**src/rtl/tmds_channel_encoder_if.sv**
```systemverilog
`default_nettype none
// ============================================================================
// tmds_channel_encoder_if : beat-in / symbol-out bus of the TMDS channel encoder
// Rev 1.0 - initial release
// ============================================================================
interface tmds_channel_encoder_if #(
  parameter int NUM_CH = 3
);
  logic                  i_valid;
  logic [1:0]            i_mode;
  logic [8*NUM_CH-1:0]   i_pixel_data;
  logic [2*NUM_CH-1:0]   i_ctrl;
  logic [4*NUM_CH-1:0]   i_aux;
  logic [10*NUM_CH-1:0]  o_encoded_data;
  logic                  o_valid;

  modport master (
    output i_valid, i_mode, i_pixel_data, i_ctrl, i_aux,
    input  o_encoded_data, o_valid
  );

  modport slave (
    input  i_valid, i_mode, i_pixel_data, i_ctrl, i_aux,
    output o_encoded_data, o_valid
  );
endinterface
`default_nettype wire

```
**src/rtl/tmds_channel_encoder.sv**
```systemverilog
`default_nettype none
// ============================================================================
// tmds_channel_encoder : registered multi-channel TMDS encoder (video, control,
// guard band, TERC4). Define TMDS_TERC4_EN to encode data islands from aux.
// Rev 1.0 - initial release
// ============================================================================
module tmds_channel_encoder #(
  parameter int NUM_CH = 3,
  parameter int CNT_W  = 5
) (
  input wire                    clk,
  input wire                    n_rst,
  tmds_channel_encoder_if.slave bus
);

  localparam logic [1:0] c_MODE_CTRL  = 2'b00;
  localparam logic [1:0] c_MODE_VIDEO = 2'b01;
  localparam logic [1:0] c_MODE_TERC4 = 2'b10;
  localparam logic [1:0] c_MODE_GUARD = 2'b11;

  localparam logic signed [CNT_W-1:0] c_ZERO  = '0;
  localparam logic signed [CNT_W-1:0] c_TWO   = CNT_W'(2);
  localparam logic signed [CNT_W-1:0] c_EIGHT = CNT_W'(8);

  // Input capture register (edge N)
  logic                  r_in_valid;
  logic [1:0]            r_in_mode;
  logic [8*NUM_CH-1:0]   r_in_pixel;
  logic [2*NUM_CH-1:0]   r_in_ctrl;
  // Stage 1: q_m (edge N+1)
  logic                  r_s1_valid;
  logic [1:0]            r_s1_mode;
  logic [9*NUM_CH-1:0]   r_s1_qm;
  logic [2*NUM_CH-1:0]   r_s1_ctrl;
  // Stage 2: symbol and disparity (edge N+2)
  logic                  r_out_valid;
  logic [10*NUM_CH-1:0]  r_out;
  logic signed [CNT_W-1:0] r_cnt [NUM_CH];

  logic [9*NUM_CH-1:0]     w_qm_all;
  logic [10*NUM_CH-1:0]    w_sym_all;
  logic [CNT_W*NUM_CH-1:0] w_cnt_nxt_all;

`ifdef TMDS_TERC4_EN
  logic [4*NUM_CH-1:0]   r_in_aux;
  logic [4*NUM_CH-1:0]   r_s1_aux;
`else
  logic                  w_unused_aux;
  assign w_unused_aux = ^bus.i_aux;
`endif

  for (genvar k = 0; k < NUM_CH; k++) begin : g_ch
    localparam logic [9:0] c_GUARD_SYM = ((k % 3) == 1) ? 10'b0100110011 : 10'b1011001100;

    logic [7:0]              w_d;
    logic [3:0]              w_d_ones;
    logic                    w_use_xnor;
    logic [8:0]              w_qm;
    logic [8:0]              w_q;
    logic [3:0]              w_q_ones;
    logic signed [CNT_W-1:0] w_cnt;
    logic signed [CNT_W-1:0] w_n1;
    logic signed [CNT_W-1:0] w_n0;
    logic [9:0]              w_vsym;
    logic signed [CNT_W-1:0] w_vcnt;
    logic [9:0]              w_ctrl_sym;
    logic [9:0]              w_sym;
    logic signed [CNT_W-1:0] w_cnt_nxt;

    assign w_d = r_in_pixel[8*k +: 8];

    always_comb begin
      w_d_ones = 4'd0;
      for (int i = 0; i < 8; i++) begin
        w_d_ones = w_d_ones + {3'b000, w_d[i]};
      end
      w_use_xnor = (w_d_ones > 4'd4) || ((w_d_ones == 4'd4) && !w_d[0]);
      w_qm       = '0;
      w_qm[0]    = w_d[0];
      for (int i = 1; i < 8; i++) begin
        w_qm[i] = w_use_xnor ? ~(w_qm[i-1] ^ w_d[i]) : (w_qm[i-1] ^ w_d[i]);
      end
      w_qm[8] = ~w_use_xnor;
    end

    assign w_qm_all[9*k +: 9] = w_qm;

    assign w_q   = r_s1_qm[9*k +: 9];
    assign w_cnt = r_cnt[k];

    always_comb begin
      w_q_ones = 4'd0;
      for (int i = 0; i < 8; i++) begin
        w_q_ones = w_q_ones + {3'b000, w_q[i]};
      end
    end

    assign w_n1 = $signed({{(CNT_W-4){1'b0}}, w_q_ones});
    assign w_n0 = c_EIGHT - w_n1;

    // Disparity-balanced video symbol selection
    always_comb begin
      w_vsym = '0;
      w_vcnt = w_cnt;
      if ((w_cnt == c_ZERO) || (w_n1 == w_n0)) begin
        w_vsym = {~w_q[8], w_q[8], w_q[8] ? w_q[7:0] : ~w_q[7:0]};
        w_vcnt = w_q[8] ? (w_cnt + (w_n1 - w_n0)) : (w_cnt + (w_n0 - w_n1));
      end else if (((w_cnt > c_ZERO) && (w_n1 > w_n0)) ||
                   ((w_cnt < c_ZERO) && (w_n0 > w_n1))) begin
        w_vsym = {1'b1, w_q[8], ~w_q[7:0]};
        w_vcnt = w_cnt + (w_q[8] ? c_TWO : c_ZERO) + (w_n0 - w_n1);
      end else begin
        w_vsym = {1'b0, w_q[8], w_q[7:0]};
        w_vcnt = w_cnt + (w_n1 - w_n0) - (w_q[8] ? c_ZERO : c_TWO);
      end
    end

    always_comb begin
      w_ctrl_sym = 10'b1101010100;
      case (r_s1_ctrl[2*k +: 2])
        2'b00:   w_ctrl_sym = 10'b1101010100;
        2'b01:   w_ctrl_sym = 10'b0010101011;
        2'b10:   w_ctrl_sym = 10'b0101010100;
        default: w_ctrl_sym = 10'b1010101011;
      endcase
    end

`ifdef TMDS_TERC4_EN
    logic [9:0] w_terc_sym;
    always_comb begin
      w_terc_sym = 10'b1010011100;
      case (r_s1_aux[4*k +: 4])
        4'h0:    w_terc_sym = 10'b1010011100;
        4'h1:    w_terc_sym = 10'b1001100011;
        4'h2:    w_terc_sym = 10'b1011100100;
        4'h3:    w_terc_sym = 10'b1011100010;
        4'h4:    w_terc_sym = 10'b0101110001;
        4'h5:    w_terc_sym = 10'b0100011110;
        4'h6:    w_terc_sym = 10'b0110001110;
        4'h7:    w_terc_sym = 10'b0100111100;
        4'h8:    w_terc_sym = 10'b1011001100;
        4'h9:    w_terc_sym = 10'b0100111001;
        4'hA:    w_terc_sym = 10'b0110011100;
        4'hB:    w_terc_sym = 10'b1011000110;
        4'hC:    w_terc_sym = 10'b1010001110;
        4'hD:    w_terc_sym = 10'b1001110001;
        4'hE:    w_terc_sym = 10'b0101100011;
        default: w_terc_sym = 10'b1011000011;
      endcase
    end
`endif

    // Every non-video period restarts disparity from zero
    always_comb begin
      w_sym     = w_ctrl_sym;
      w_cnt_nxt = c_ZERO;
      case (r_s1_mode)
        c_MODE_VIDEO: begin
          w_sym     = w_vsym;
          w_cnt_nxt = w_vcnt;
        end
        c_MODE_GUARD: w_sym = c_GUARD_SYM;
`ifdef TMDS_TERC4_EN
        c_MODE_TERC4: w_sym = w_terc_sym;
`endif
        default: w_sym = w_ctrl_sym;
      endcase
    end

    assign w_sym_all[10*k +: 10]         = w_sym;
    assign w_cnt_nxt_all[CNT_W*k +: CNT_W] = w_cnt_nxt;
  end

  always_ff @(posedge clk or negedge n_rst) begin
    if (!n_rst) begin
      r_in_valid  <= 1'b0;
      r_in_mode   <= c_MODE_CTRL;
      r_in_pixel  <= '0;
      r_in_ctrl   <= '0;
      r_s1_valid  <= 1'b0;
      r_s1_mode   <= c_MODE_CTRL;
      r_s1_qm     <= '0;
      r_s1_ctrl   <= '0;
      r_out_valid <= 1'b0;
      r_out       <= '0;
      for (int k = 0; k < NUM_CH; k++) begin
        r_cnt[k] <= c_ZERO;
      end
`ifdef TMDS_TERC4_EN
      r_in_aux    <= '0;
      r_s1_aux    <= '0;
`endif
    end else begin
      r_in_valid  <= bus.i_valid;
      r_s1_valid  <= r_in_valid;
      r_out_valid <= r_s1_valid;
      if (bus.i_valid) begin
        r_in_mode  <= bus.i_mode;
        r_in_pixel <= bus.i_pixel_data;
        r_in_ctrl  <= bus.i_ctrl;
`ifdef TMDS_TERC4_EN
        r_in_aux   <= bus.i_aux;
`endif
      end
      if (r_in_valid) begin
        r_s1_mode <= r_in_mode;
        r_s1_qm   <= w_qm_all;
        r_s1_ctrl <= r_in_ctrl;
`ifdef TMDS_TERC4_EN
        r_s1_aux  <= r_in_aux;
`endif
      end
      // Bubbles leave both the held symbol and the disparity untouched
      if (r_s1_valid) begin
        r_out <= w_sym_all;
        for (int k = 0; k < NUM_CH; k++) begin
          r_cnt[k] <= $signed(w_cnt_nxt_all[CNT_W*k +: CNT_W]);
        end
      end
    end
  end

  assign bus.o_encoded_data = r_out;
  assign bus.o_valid        = r_out_valid;

endmodule
`default_nettype wire

```
**src/flat_wrapper.sv**
```systemverilog
// flat-port wrapper written by rule: the top's interface ports become plain ports
module tmds_channel_encoder_flat 
#(
  parameter int NUM_CH = 3,
  parameter int CNT_W  = 5
)
  (clk, n_rst, bus_i_valid, bus_i_mode, bus_i_pixel_data, bus_i_ctrl, bus_i_aux, bus_o_encoded_data, bus_o_valid);
  tmds_channel_encoder_if #(.NUM_CH(NUM_CH)) bus_i ();
  input wire clk;
  input wire n_rst;
  input wire logic [$bits(bus_i.i_valid)-1:0] bus_i_valid;
  input wire logic [$bits(bus_i.i_mode)-1:0] bus_i_mode;
  input wire logic [$bits(bus_i.i_pixel_data)-1:0] bus_i_pixel_data;
  input wire logic [$bits(bus_i.i_ctrl)-1:0] bus_i_ctrl;
  input wire logic [$bits(bus_i.i_aux)-1:0] bus_i_aux;
  output wire logic [$bits(bus_i.o_encoded_data)-1:0] bus_o_encoded_data;
  output wire logic [$bits(bus_i.o_valid)-1:0] bus_o_valid;
  assign bus_i.i_valid = bus_i_valid;
  assign bus_i.i_mode = bus_i_mode;
  assign bus_i.i_pixel_data = bus_i_pixel_data;
  assign bus_i.i_ctrl = bus_i_ctrl;
  assign bus_i.i_aux = bus_i_aux;
  assign bus_o_encoded_data = bus_i.o_encoded_data;
  assign bus_o_valid = bus_i.o_valid;
  tmds_channel_encoder #(.NUM_CH(NUM_CH), .CNT_W(CNT_W)) u_core (.clk(clk), .n_rst(n_rst), .bus(bus_i));
endmodule
```
**config.mk**
```make
export PLATFORM = ihp-sg13g2
export DESIGN_NAME = tmds_channel_encoder_flat
export DESIGN_NICKNAME = d
export VERILOG_FILES = /design/src/rtl/tmds_channel_encoder_if.sv /design/src/rtl/tmds_channel_encoder.sv /design/src/flat_wrapper.sv
export SDC_FILE = /design/constraint.sdc
export NUM_CORES = 1
export LEC_CHECK = 0
export BUFFER_PORTS_ARGS = -buffer_cell sg13g2_buf_2
export CAP_MARGIN = 40
export CORE_UTILIZATION = 49
export DETAILED_ROUTE_END_ITERATION = 8
export PLACE_DENSITY = 0.79
export SLEW_MARGIN = 5
export SYNTH_ARGS = -nofsm -noshare
export SYNTH_HDL_FRONTEND = slang
export SYNTH_SLANG_ARGS = --single-unit
```
**constraint.sdc**
```tcl
create_clock -name clk -period 5 [get_ports clk]
set_input_delay 0 -clock clk [delete_from_list [all_inputs] [get_ports clk]]
set_output_delay 0 -clock clk [all_outputs]
set_load 0.005 [all_outputs]
```
# Word level (Yosys, flattened, before mapping)
# Index checks and enable logic that the tools add are counted.
op_classes:
  add_sub_neg: 66
  mul: 0
  div_mod_pow: 0
  magnitude_cmp: 15
  n_eq_ne: 14
  n_shift: 0
  muxes: 54
  bitwise_logic: 51
  reduce_logical: 27
ops:
  columns: ["cell", "n"]
  rows:
  - ["adder 4 x 1 -> 4 bit", 36]
  - ["case mux 10 bit (3 select lines)", 3]
  - ["adder 5 bit", 12]
  - ["2-to-1 mux 10 bit", 6]
  - ["2-to-1 mux 5 bit", 12]
  - ["case mux 10 bit (2 select lines)", 3]
  - ["subtractor 5 bit", 9]
  - ["> comparator 5 bit", 6]
  - ["inverter 1 bit", 27]
  - ["2-to-1 mux 8 bit", 3]
  - ["inverter 8 bit", 3]
  - ["2-to-1 mux 1 bit", 21]
  - ["bitwise XOR 1 bit", 21]
  - ["== test 5 bit", 3]
  - ["> comparator 5 x 1 -> 1 bit (second input constant)", 3]
  - ["zero test 5 bit", 3]
  - ["less-than comparator 5 x 1 -> 1 bit (second input constant)", 3]
  - ["subtractor 4 x 4 -> 5 bit (first input constant)", 3]
  - ["adder 1 x 1 -> 2 bit", 6]
  - ["== test 4 x 3 -> 1 bit (second input constant)", 3]
  - ["> comparator 4 x 3 -> 1 bit (second input constant)", 3]
  - ["2-to-1 mux 2 bit", 6]
  - ["logical AND 1 bit", 9]
  - ["logical OR 1 bit", 9]
  - ["other kinds (4)", 14]
word_totals:
  regBits: 115
  latchBits: 0
  ramBits: 0
  romBits: 0
  in_bits: 47
  out_inout_bits: 31
  wordCells: 240
  n_memories: 0

# Logic depth before layout (Yosys ltp)
# Gate-level depths: netlist (run 1).
logic_depth:
  depth_word: 29
  mapped_depth: 19
  depth_no_buf: 12

# Worst setup path before layout (run 1)
# Ideal clock, no wire load.
synth_path:
  path_type: "flip-flop to flip-flop"
  from: "reg u_core.r_s1_qm[0]"
  to: "reg u_core.r_cnt (netlist bit u_core.g_ch[0].w_cnt[2])"
  setup_time_ns: 0.126
  arrival_time_ns: 2.072
  t_required_ns: 4.874
  slack_ns: 2.802
  path_stages_with_launch: 17
  n_path_buf: 4
  period_less_slack_ns: 2.198
  cell_sequence: "dfrbpq_1 > buf_2 > xnor2_1 > xnor2_1 > buf_2 > mux2_1 > buf_2 > a21oi_1 > nand3_1 > buf_2 > a21o_1 > o21ai_1 > xnor2_1 > mux2_1 > a22oi_1 > xor2_1 > o21ai_1"
synth_via:
  elab_chain_len: 14
  word_cells_on_any_way: 25
  cone_classes: "14 x add/sub; 2 x order compare; 1 x eq/ne; 4 x mux; 4 x reduce/logical"
synth_lines:
  columns: ["element", "line", "rtl"]
  rows:
  - ["from (decl)", "tmds_channel_encoder.sv:33", "logic [9*NUM_CH-1:0] r_s1_qm;"]
  - ["from (signal assigned)", "tmds_channel_encoder.sv:207", "r_s1_qm <= w_qm_all;"]
  - ["adder 1 x 1 -> 2 bit *", "tmds_channel_encoder.sv:94", "w_q_ones = w_q_ones + {3'b000, w_q[i]};"]
  - ["adder 4 x 1 -> 4 bit * (6 in a row)", "tmds_channel_encoder.sv:94", null]
  - ["subtractor 4 x 4 -> 5 bit", "tmds_channel_encoder.sv:99", "assign w_n0 = c_EIGHT - w_n1;"]
  - ["subtractor 5 bit (tied with other cells)", "tmds_channel_encoder.sv:107, tmds_channel_encoder.sv:114", null]
  - ["adder 5 bit (tied with other cells)", "tmds_channel_encoder.sv:107, tmds_channel_encoder.sv:114", null]
  - ["subtractor 5 bit or logical OR 1 bit (tied branches)", "tmds_channel_encoder.sv:114, tmds_channel_encoder.sv:108", null]
  - ["2-to-1 mux 5 bit", "tmds_channel_encoder.sv:108", "end else if (((w_cnt > c_ZERO) && (w_n1 > w_n0)) ||"]
  - ["2-to-1 mux 5 bit *", "tmds_channel_encoder.sv:105", "if ((w_cnt == c_ZERO) || (w_n1 == w_n0)) begin"]
  - ["2-to-1 mux 5 bit *", "tmds_channel_encoder.sv:157", "case (r_s1_mode)"]
  - ["to (signal, indexed assignment)", "tmds_channel_encoder.sv:187", "r_cnt[k] <= c_ZERO;"]
  - ["to (signal, indexed assignment)", "tmds_channel_encoder.sv:217", "r_cnt[k] <= $signed(w_cnt_nxt_all[CNT_W*k +: CNT_W]);"]
  - ["to (decl)", "tmds_channel_encoder.sv:38", "logic signed [CNT_W-1:0] r_cnt [NUM_CH];"]
# Every way passes the cells marked *; elsewhere a longest branch is shown, timed or not.
# A chain may end at the register's enable or synchronous reset.

# Final worst setup path (run 1)
layout_path:
  from: "reg u_core.r_s1_qm[16]"
  to: "reg u_core.r_out[10], in the netlist u_core.bus.o_encoded_data[10]"
layout_via:
  elab_chain_len: 8
  word_cells_on_any_way: 12
  cone_classes: "2 x add/sub; 2 x order compare; 1 x eq/ne; 3 x mux; 4 x reduce/logical"
layout_lines:
  columns: ["element", "line", "rtl"]
  rows:
  - ["adder 4 x 1 -> 4 bit *", "tmds_channel_encoder.sv:94", null]
  - ["subtractor 4 x 4 -> 5 bit", "tmds_channel_encoder.sv:99", null]
  - ["> comparator 5 bit (on tied branches)", "tmds_channel_encoder.sv:108, tmds_channel_encoder.sv:109", null]
  - ["logical AND 1 bit (on tied branches)", "tmds_channel_encoder.sv:108, tmds_channel_encoder.sv:109", null]
  - ["logical OR 1 bit", "tmds_channel_encoder.sv:108", null]
  - ["2-to-1 mux 10 bit", "tmds_channel_encoder.sv:108", null]
  - ["2-to-1 mux 10 bit *", "tmds_channel_encoder.sv:105", null]
  - ["case mux 10 bit (2 select lines) *", "tmds_channel_encoder.sv:157", null]
  - ["to (signal assigned)", "tmds_channel_encoder.sv:215", "r_out <= w_sym_all;"]
  - ["to (decl)", "tmds_channel_encoder.sv:37", "logic [10*NUM_CH-1:0] r_out;"]
# Marked as above.

==> flow_results.org, run 1 <==
** Layout
- Count of fill cells added during filler insertion :: ~2000
- Relative to the synthesized area, the layout overhead comes to 12.7%.
- At the end of the flow, the number of nets in the layout was 1613.
- 0 antenna diodes ended up in the layout.
- Fraction of layout instances using a drive strength above 1 :: 7.36%

** Place
- Pre-CTS worst setup slack :: roughly 2.1 ns
- Total half-perimeter wirelength after legalization and detailed placement :: about 29 mm
- At the end of routability-driven placement, the weighted congestion stood at between 0.5 and 0.6.
- Count of buffers from port buffering :: 65

** Floorplanning
- The design received a total of 0 well taps at floorplan.
- The floorplan step defined a die boundary enclosing approximately 54000 µm².
- From bottom edge to top edge, the die measures between 200 and 250 µm.
- IO Pins :: 78
- Standard-cell row count :: between 50 and 60
- Effective utilization at floorplan :: between 50% and 60%
- The region available for standard cell placement spans approximately 38000 µm².
- The die is around 230 µm wide.

** Timing
- Derived from the worst setup path, the maximum achievable clock frequency is 337 MHz.
- Min Clock Period, post-route :: 2.97 ns
- Of the available clock period, the critical path in the final layout requires between 50% and 60%.
- Setup-failing EPs final :: 0
- On the final layout, the worst clock skew is around 0.021 ns.
- Max-fanout violation count :: 1
- After routing, the total negative slack on setup checks comes to 0 ns.
- The worst pin sits at a relative slew slack of approximately 82%.
- Setup repair after global routing left no endpoint under its margin.
- Final Hold Viols :: 0
- For the pin with the worst max-slew slack, the measured transition is between 0.4 and 0.5 ns.
- Setup slack on the critical path of the routed design comes to approximately 2 ns.
- Number of max-slew violations in the final report :: 0

** Outcome
- Status :: finished with violations
- Violations in the final reports :: fanout limit

** Worst setup path
- Across all register-to-register paths, the minimum setup slack is 2.03 ns.
- Crit path top cell by count :: xnor2_1
- The startpoint identified for the worst register-to-register timing path is u_core.r_s1_qm[16]$_DFFE_PN0P_.
- CP max FO :: 8
- Cell-by-cell trace of the critical path :: xnor2_1 > xnor2_1 > xnor2_1 > nand2_1 > a221oi_1 > mux2_1 > a21oi_1 > nor2_1 > nor2b_1 > buf_1 > xnor2_1 > a21oi_1 > a21o_1
- Depth of the most critical reg-to-reg path :: 13
- The critical path runs through a total of 13 cells.
- Critical path's top delay family :: compound AO/OA/AOI/OAI gates
- The worst setup path is captured at a register.
- At the worst endpoint, the required time is about 5.3 ns.
- Data on the critical path arrives at its endpoint at between 3 and 4 ns.
- In this run the critical register-to-register path is captured at u_core.bus.o_encoded_data[10]$_DFFE_PN0P_.
- Buffers & Inverters on Critical Path :: 1
- Max stage delay cell, worst path :: a221oi_1
- Critical Setup Path Class :: register to register
- Launching element type of the critical path :: register
- Delay contributed by the slowest stage of the critical path :: 0.36 ns

** GRT
- Antenna violations before repair :: 0
- Maximum number of pins on one net before global-route repair :: 17
- Vias in the first global route :: around 10000
- Global routing consumed, over all layers together, roughly 10% of the routing resources.
- Global-route wire length before repair :: between 60 and 70 mm
- Remaining global-route overflow :: 0

** Drt
- In the routed layout, each cell is associated on average with a via count of just under 7.
- The final route contains 10909 vias.
- Post-Route WL :: just over 40 mm
- Once detail routing completed, the nets flagged for antenna violations numbered 0.
- Average wire per standard cell :: between 20 and 30 µm
- The first detailed-routing pass ran for 5 iterations.
- After detailed routing, the number of remaining DRC violations is 0.
- 1st-iter DRT viols :: approximately 1000

** Yosys
- Leading cell types by count after synthesis :: 143 x o21ai_1, 138 x nand2_1, 137 x a21oi_1
- In the synthesized netlist the dominant register cell turns out to be dfrbpq_1.
- Counting every instance in the synthesized netlist gives about 1400.
- Average footprint of a synthesized cell :: around 13 µm²
- Ranked by total cell area, the synthesized netlist is headed by dfrbpq_1 30%, xnor2_1 8.2%, o21ai_1 6.9%, mux2_1 6.6%, a21oi_1 6.6%.
- Top cell type by total area after synthesis :: dfrbpq_1
- For this run, the number of Yosys warnings is 1.
- By instance count, the leading cell after synthesis is o21ai_1.
- When the netlist entered floorplanning its net count stood at 1491.
- The mapped netlist covers between 15000 and 20000 µm².
- In this run, synthesis produced a sequential element count of around 120.
- The number of different library cells used by synthesis comes to 31.
- Portion of synthesized cell area occupied by the leading cell type :: 29.8%
- Post-synthesis sequential area ratio :: between 20% and 30%

** CTS
- Clk sink count :: roughly 120
- Clock latency on the worst-skew pair, taken at its later pin, is between 0.3 and 0.4 ns.
- The clock tree synthesis step divided the H-tree into 5 levels.
- Clock tree synthesis inserted a total of slightly below 50 buffers.
- TritonCTS clock tree :: done
- The clock passes through at most 3 buffers.
- After clock tree synthesis, the clock-pin slew on the worst setup and hold paths is 0.03 ns.
- The cell sitting at the root of the clock tree is a buf_8.

** Min path
- Class of the tightest hold or removal check :: primary input to register
- Number of cells on the worst hold path :: 3
- In this run the most critical hold path is launched from bus_i_valid.
- For hold timing, the worst endpoint is u_core.r_in_mode[1]$_DFFE_PN0P_.

** Flow run
- The tool flagged a number of max-cap violations equal to 0.
==> what timing repair did <==
action,in CTS,in global routing
hold endpoints to repair,36,0
resized for setup,0,0
hold buffers,40,0
setup buffers,0,0
==> registers in the layout, summed over array words and instances, names as in the netlist <==
register / cells
u_core.bus.o_encoded_data: 30
u_core.r_s1_mode: 2
u_core.bus.o_valid: 1
u_core.r_in_ctrl: 6
u_core.g_ch.w_cnt: 15
u_core.r_in_pixel: 24
u_core.r_s1_ctrl: 6
u_core.r_s1_qm: 27
u_core.r_in_mode: 2
u_core.r_s1_valid: 1
u_core.r_in_valid: 1
==> cells by family (layout without fill, tap and decap cells) <==
logic type	after synthesis	in the layout	share of synthesized area, %
compound gates	392	392	21.0
xor+xnor	137	137	10.5
simple gates	504	504	23.1
mux	69	69	6.62
flops	115	115	29.8
buf+inv	227	360	8.87
==> stage by stage <==
stage | hold slack, ns | area (µm²) | utilization, % | instances
final | 0.0315 | 21300 | 56.4 | 1577
after floorplan | 0.0322 | 18900 | - | 1444
after global routing | 0.0173 | 21300 | 56.4 | 1577
after detailed placement | 0.168 | 19100 | 50.5 | 1475
after global placement | 0.164 | 19100 | 50.5 | 1475
after CTS | 0.00144 | 21300 | 56.4 | 1577
==> layout make-up <==
cell class	count	area, µm²	area share [%]
clock buffer	49	1500	7.06
clock inverter	13	70.8	0.332
inverter	77	419	1.97
multi-input combinational	1102	11600	54.4
sequential	115	5630	26.4
timing repair buffer	221	2080	9.79
==> placed cells by master, fill, tap and decap left out, drive strengths merged, types with 11 or more instances in the layout <==
cell type      n
a21o          44
a21oi        138
a221oi        37
a22oi         30
and2          31
buf          230
dfrbpq       115
dlygate4sd3   40
inv           90
mux2          69
nand2        138
nand2b        14
nand3         38
nand4         22
nor2         125
nor3          38
nor4          22
o21ai        143
or2           25
or4           11
xnor2        107
xor2          30
==> routing by layer <==
metal | wire [µm] | global-route usage, %
Metal2 | 20300 | 25.2
Metal3 | 17100 | 15.0
Metal4 | 2960 | 0.827
Metal5 | 57 | 0
==> worst max path at each step <==
stage,end,startpoint
floorplan,u_core.g_ch[0].w_cnt[2]$_DFFE_PN0P_,u_core.r_s1_qm[0]$_DFFE_PN0P_
global placement,u_core.bus.o_encoded_data[10]$_DFFE_PN0P_,u_core.r_s1_qm[16]$_DFFE_PN0P_
detailed placement,u_core.bus.o_encoded_data[6]$_DFFE_PN0P_,u_core.r_s1_qm[0]$_DFFE_PN0P_
CTS,u_core.bus.o_encoded_data[12]$_DFFE_PN0P_,u_core.r_s1_qm[16]$_DFFE_PN0P_
global route,u_core.bus.o_encoded_data[12]$_DFFE_PN0P_,u_core.r_s1_qm[16]$_DFFE_PN0P_
finish,u_core.bus.o_encoded_data[10]$_DFFE_PN0P_,u_core.r_s1_qm[16]$_DFFE_PN0P_
==> worst register-to-register path: stages (launching register included) <==
cell and delay (ns):
dfrbpq_1 0.28, xnor2_1 0.14, xnor2_1 0.12, xnor2_1 0.26, nand2_1 0.26, a221oi_1 0.36
mux2_1 0.27, a21oi_1 0.22, nor2_1 0.07, nor2b_1 0.31, buf_1 0.24, xnor2_1 0.12
a21oi_1 0.08, a21o_1 0.13
Power of run 1 is left out: the tool's default activity adds up to more than one toggle a clock period on the data nets, which glitch-free logic cannot reach.
==> run 2: changes to the inputs <==
--- a/config.mk
+++ b/config.mk
@@ -5,11 +5,12 @@
 export SDC_FILE = /design/constraint.sdc
 export NUM_CORES = 1
 export LEC_CHECK = 0
+export ABC_AREA = 1
 export BUFFER_PORTS_ARGS = -buffer_cell sg13g2_buf_2
 export CAP_MARGIN = 40
 export CORE_UTILIZATION = 49
 export DETAILED_ROUTE_END_ITERATION = 8
-export PLACE_DENSITY = 0.79
+export PLACE_DENSITY = 0.81
 export SLEW_MARGIN = 5
 export SYNTH_ARGS = -nofsm -noshare
 export SYNTH_HDL_FRONTEND = slang
==> constraint.sdc (replaced) <==
create_clock -name clk -period 3.1 [get_ports clk]
set_input_delay 0 -clock clk [delete_from_list [all_inputs] [get_ports clk]]
set_output_delay 0 -clock clk [all_outputs]
set_load 0.005 [all_outputs]
==> run 2 against run 1 <==
Against the previous run:
- the flow still finishes with violations (fanout limit)
- setup slack got worse by 1.7 ns
- flip-flop and latch count did not move
- sequential share of layout area increased by 6.6 points
- utilization up 4.6 points
- largest cell class unchanged
==> flow_results.org, run 2 <==
** CTS
- Buffers inserted to repair hold after CTS numbered 50.
- TritonCTS clock tree :: done
- After clock tree synthesis, the repair step resized 0 gates.
- Clock latency on the worst-skew pair, taken at its later pin, is 0.36 ns.
- Buffers inserted during clock tree synthesis total a little under 50.
- Reg clk slew, reported paths :: roughly 0.020 ns
- Library cell used as clock root buffer :: buf_8
- Counting every sink on the clock net gives 115.
- Maximum clock insertion buffer count :: 3
- Htree depth :: 5
- Post-CTS timing repair inserted 0 buffers for setup.

** Drt
- Post-route DRC :: 0
- Vias :: between 7000 and 8000
- Via density per instance :: roughly 5.7
- For this run, the detailed router's first-pass iteration total came to 4.
- Wire segments on Metal4 add up to 853 µm in the final route.
- Once detail routing completed, the nets flagged for antenna violations numbered 0.
- Average wire per standard cell :: about 21 µm
- 1st-iter DRT viols :: approximately 460
- Metal2 Routed Length :: around 14 mm
- In the detailed route, the total length drawn on Metal3 is around 11 mm.
- Wires add up to ~26 mm.

** Floorplanning
- For this configuration, the core starts out at a cell density of between 40% and 50%.
- X dimension of the die :: between 200 and 250 µm
- Standard-cell row count :: between 40 and 50
- Die outline area :: just over 40000 µm²
- Total core area :: around 28000 µm²
- IO Pins :: between 70 and 80
- Chip height :: between 200 and 250 µm
- During tapcell insertion the tool placed 0 well taps.

** Worst setup path
- Critical path endpoint category :: register
- The worst register-to-register path has a depth of 21.
- The critical path in this run is classified as register to register.
- Crit path arrival time :: 2.97 ns
- Of all nets on the critical path, the largest fanout is 8.
- Data on the critical path is required at its endpoint by 3.33 ns.
- Launching element type of the critical path :: register

** GRT
- GRT Overall Usage :: around 8.5%
- The number of antenna violations at the first check in global routing is 0.
- Vias in the first global route :: just over 7000
- Global-route wire length before repair :: 42.8 mm
- Remaining global-route overflow :: 0
- Maximum number of pins on one net before global-route repair :: 17

** Outcome
- The run finished, with violations left.
- Violations in the final reports :: fanout limit

** Yosys
- After synthesis, the cell types taking the most area are dfrbpq_1 40%, nand2_1 9.0%, xnor2_1 8.5%, o21ai_1 7.9%, a21oi_1 6.3%.
- The number of nets in the synthesized netlist is 1096.
- The synthesized design contains around 120 register bits.
- Portion of synthesized cell area occupied by the leading cell type :: approximately two fifths
- The commonest cells after synthesis are 172 x nand2_1, 151 x inv_1, 122 x o21ai_1.
- For this run, the number of Yosys warnings is 1.
- Most used DFF post-synth :: dfrbpq_1
- Count leader, synth :: nand2_1
- Post-synthesis instance area :: 13900 µm²
- Top cell type by total area after synthesis :: dfrbpq_1
- In this run, distinct cell masters in the synthesized netlist total 32.
- Averaged over all synthesized cells, the footprint is approximately 13 µm².
- The cell count after synthesis came out at approximately 1000.
- After synthesis, flip-flops and latches occupy roughly two fifths of the total area.

** Place
- Input and output buffers added on the ports amount to 65.
- Total half-perimeter wirelength after legalization and detailed placement :: approximately 19 mm
- Placer Congestion :: 0.511

** Layout
- Total Nets Final :: 1285
- Count of fill cells added during filler insertion :: between 1000 and 1500
- Final antenna diode count :: 0
- Leaving out fill and tap cells, the most frequent cell in the layout is nand2_1.
- Relative to the synthesized area, the layout overhead comes to 22.4%.
- The top cell types in the final layout, fill and taps aside, are 172 x nand2_1, 164 x inv_1, 122 x o21ai_1.
- The register with the most flip-flops in the layout has 30 of them.
- Cells with a size suffix above 1 make up 13.9% of the layout.

** Min path
- Class of the tightest hold or removal check :: primary input to register
- Number of cells on the worst hold path :: 3

** Timing
- Transition time at the pin with the least slew margin :: 0.273 ns
- Setup-failing EPs final :: 0
- Number of max-slew violations in the final report :: 0
- The worst path in the final design needs a cycle of 2.74 ns, including I/O delays and setup.
- The number of max-fanout violations in the final report is 1.
- Setup repair after global routing left no endpoint under its margin.
- Timing would allow up to 365 MHz.
- On the final layout, the worst clock skew is around 0.014 ns.
- Dividing the final minimum period by the clock period gives between 80% and 90%.
- Measured against its own limit, the worst slew margin works out to around 89%.
- Setup TNS Final :: 0 ns
- The final number of hold-violating endpoints came to 0.

** Flow run
- Max Cap Violations :: 0
[run 2: layout make-up]
| cell class | count | area [µm²] | share of cell area (%) |
|---|---|---|---|
| Multi-Input combinational cell | 745 | 7180 | 42.1 |
| Sequential cell | 115 | 5630 | 33.0 |
| Timing Repair Buffer | 169 | 1800 | 10.5 |
| Clock buffer | 49 | 1500 | 8.81 |
| Inverter | 158 | 880 | 5.16 |
| Clock inverter | 13 | 70.8 | 0.415 |
[run 2: kinds of logic (layout without fill, tap and decap cells)]
family / count (synthesis) / after routing / share of synthesized area (%)
compound gates: 246 / 246 / 16.6
xor+xnor: 100 / 100 / 10.4
flops: 115 / 115 / 40.4
mux: 15 / 15 / 1.95
buf+inv: 189 / 389 / 8.10
simple gates: 384 / 384 / 22.5
[run 2: layer usage]
layer   vias to the layer above  global-route usage (%)  share of wire, %
Metal5                        -                       0              0.11
Metal4                        6                       0               3.3
Metal3                      179                    12.8                42
Metal2                     3131                    22.3                55
Metal1                     3848                       -                 -
[run 2: critical path, cell delays in order, from the launching register on]
cell and delay [ns]:
dfrbpq_1 0.21, xnor2_1 0.12, xnor2_1 0.14, xnor2_1 0.14
xnor2_1 0.17, a21oi_1 0.17, xnor2_1 0.17, inv_1 0.09
nor2_1 0.11, nand2_1 0.14, inv_1 0.10, nor2_1 0.05
nand2_1 0.06, nand2_1 0.19, inv_1 0.08, nor2_1 0.08
nor2_2 0.19, buf_2 0.17, a21oi_1 0.08, o21ai_1 0.05
nand2_1 0.07, o21ai_1 0.05
[run 2: metrics by stage]
step	std cells	setup slack [ns]	hold WS (ns)	utilization (%)	area, µm²
after floorplan	1049	0.913	0.0322	-	13900
after global placement	1137	0.635	0.163	52.5	14700
after detailed placement	1137	0.557	0.164	52.5	14700
after CTS	1249	0.401	0.0121	61.1	17100
after global routing	1249	0.0706	0.0640	61.1	17100
final	1249	0.360	0.0486	61.1	17100
[run 2: final timing paths]
| check | slack (ns) | from | to |
|---|---|---|---|
| worst max-delay path | 0.36 | u_core.r_s1_qm[19]$_DFFE_PN0P_ | u_core.bus.o_encoded_data[22]$_DFFE_PN0P_ |
| worst min-delay path | 0.05 | bus_i_valid | u_core.r_in_pixel[8]$_DFFE_PN0P_ |
| worst max register to register | 0.36 | u_core.r_s1_qm[19]$_DFFE_PN0P_ | u_core.bus.o_encoded_data[22]$_DFFE_PN0P_ |
| worst min register to register | 0.27 | u_core.g_ch[1].w_cnt[0]$_DFFE_PN0P_ | u_core.g_ch[1].w_cnt[0]$_DFFE_PN0P_ |
| max in group asynchronous | 2.03 | n_rst | u_core.bus.o_encoded_data[3]$_DFFE_PN0P_ |
| min in group asynchronous | 0.22 | n_rst | u_core.r_s1_qm[22]$_DFFE_PN0P_ |
Power of run 2 is left out for the same reason.
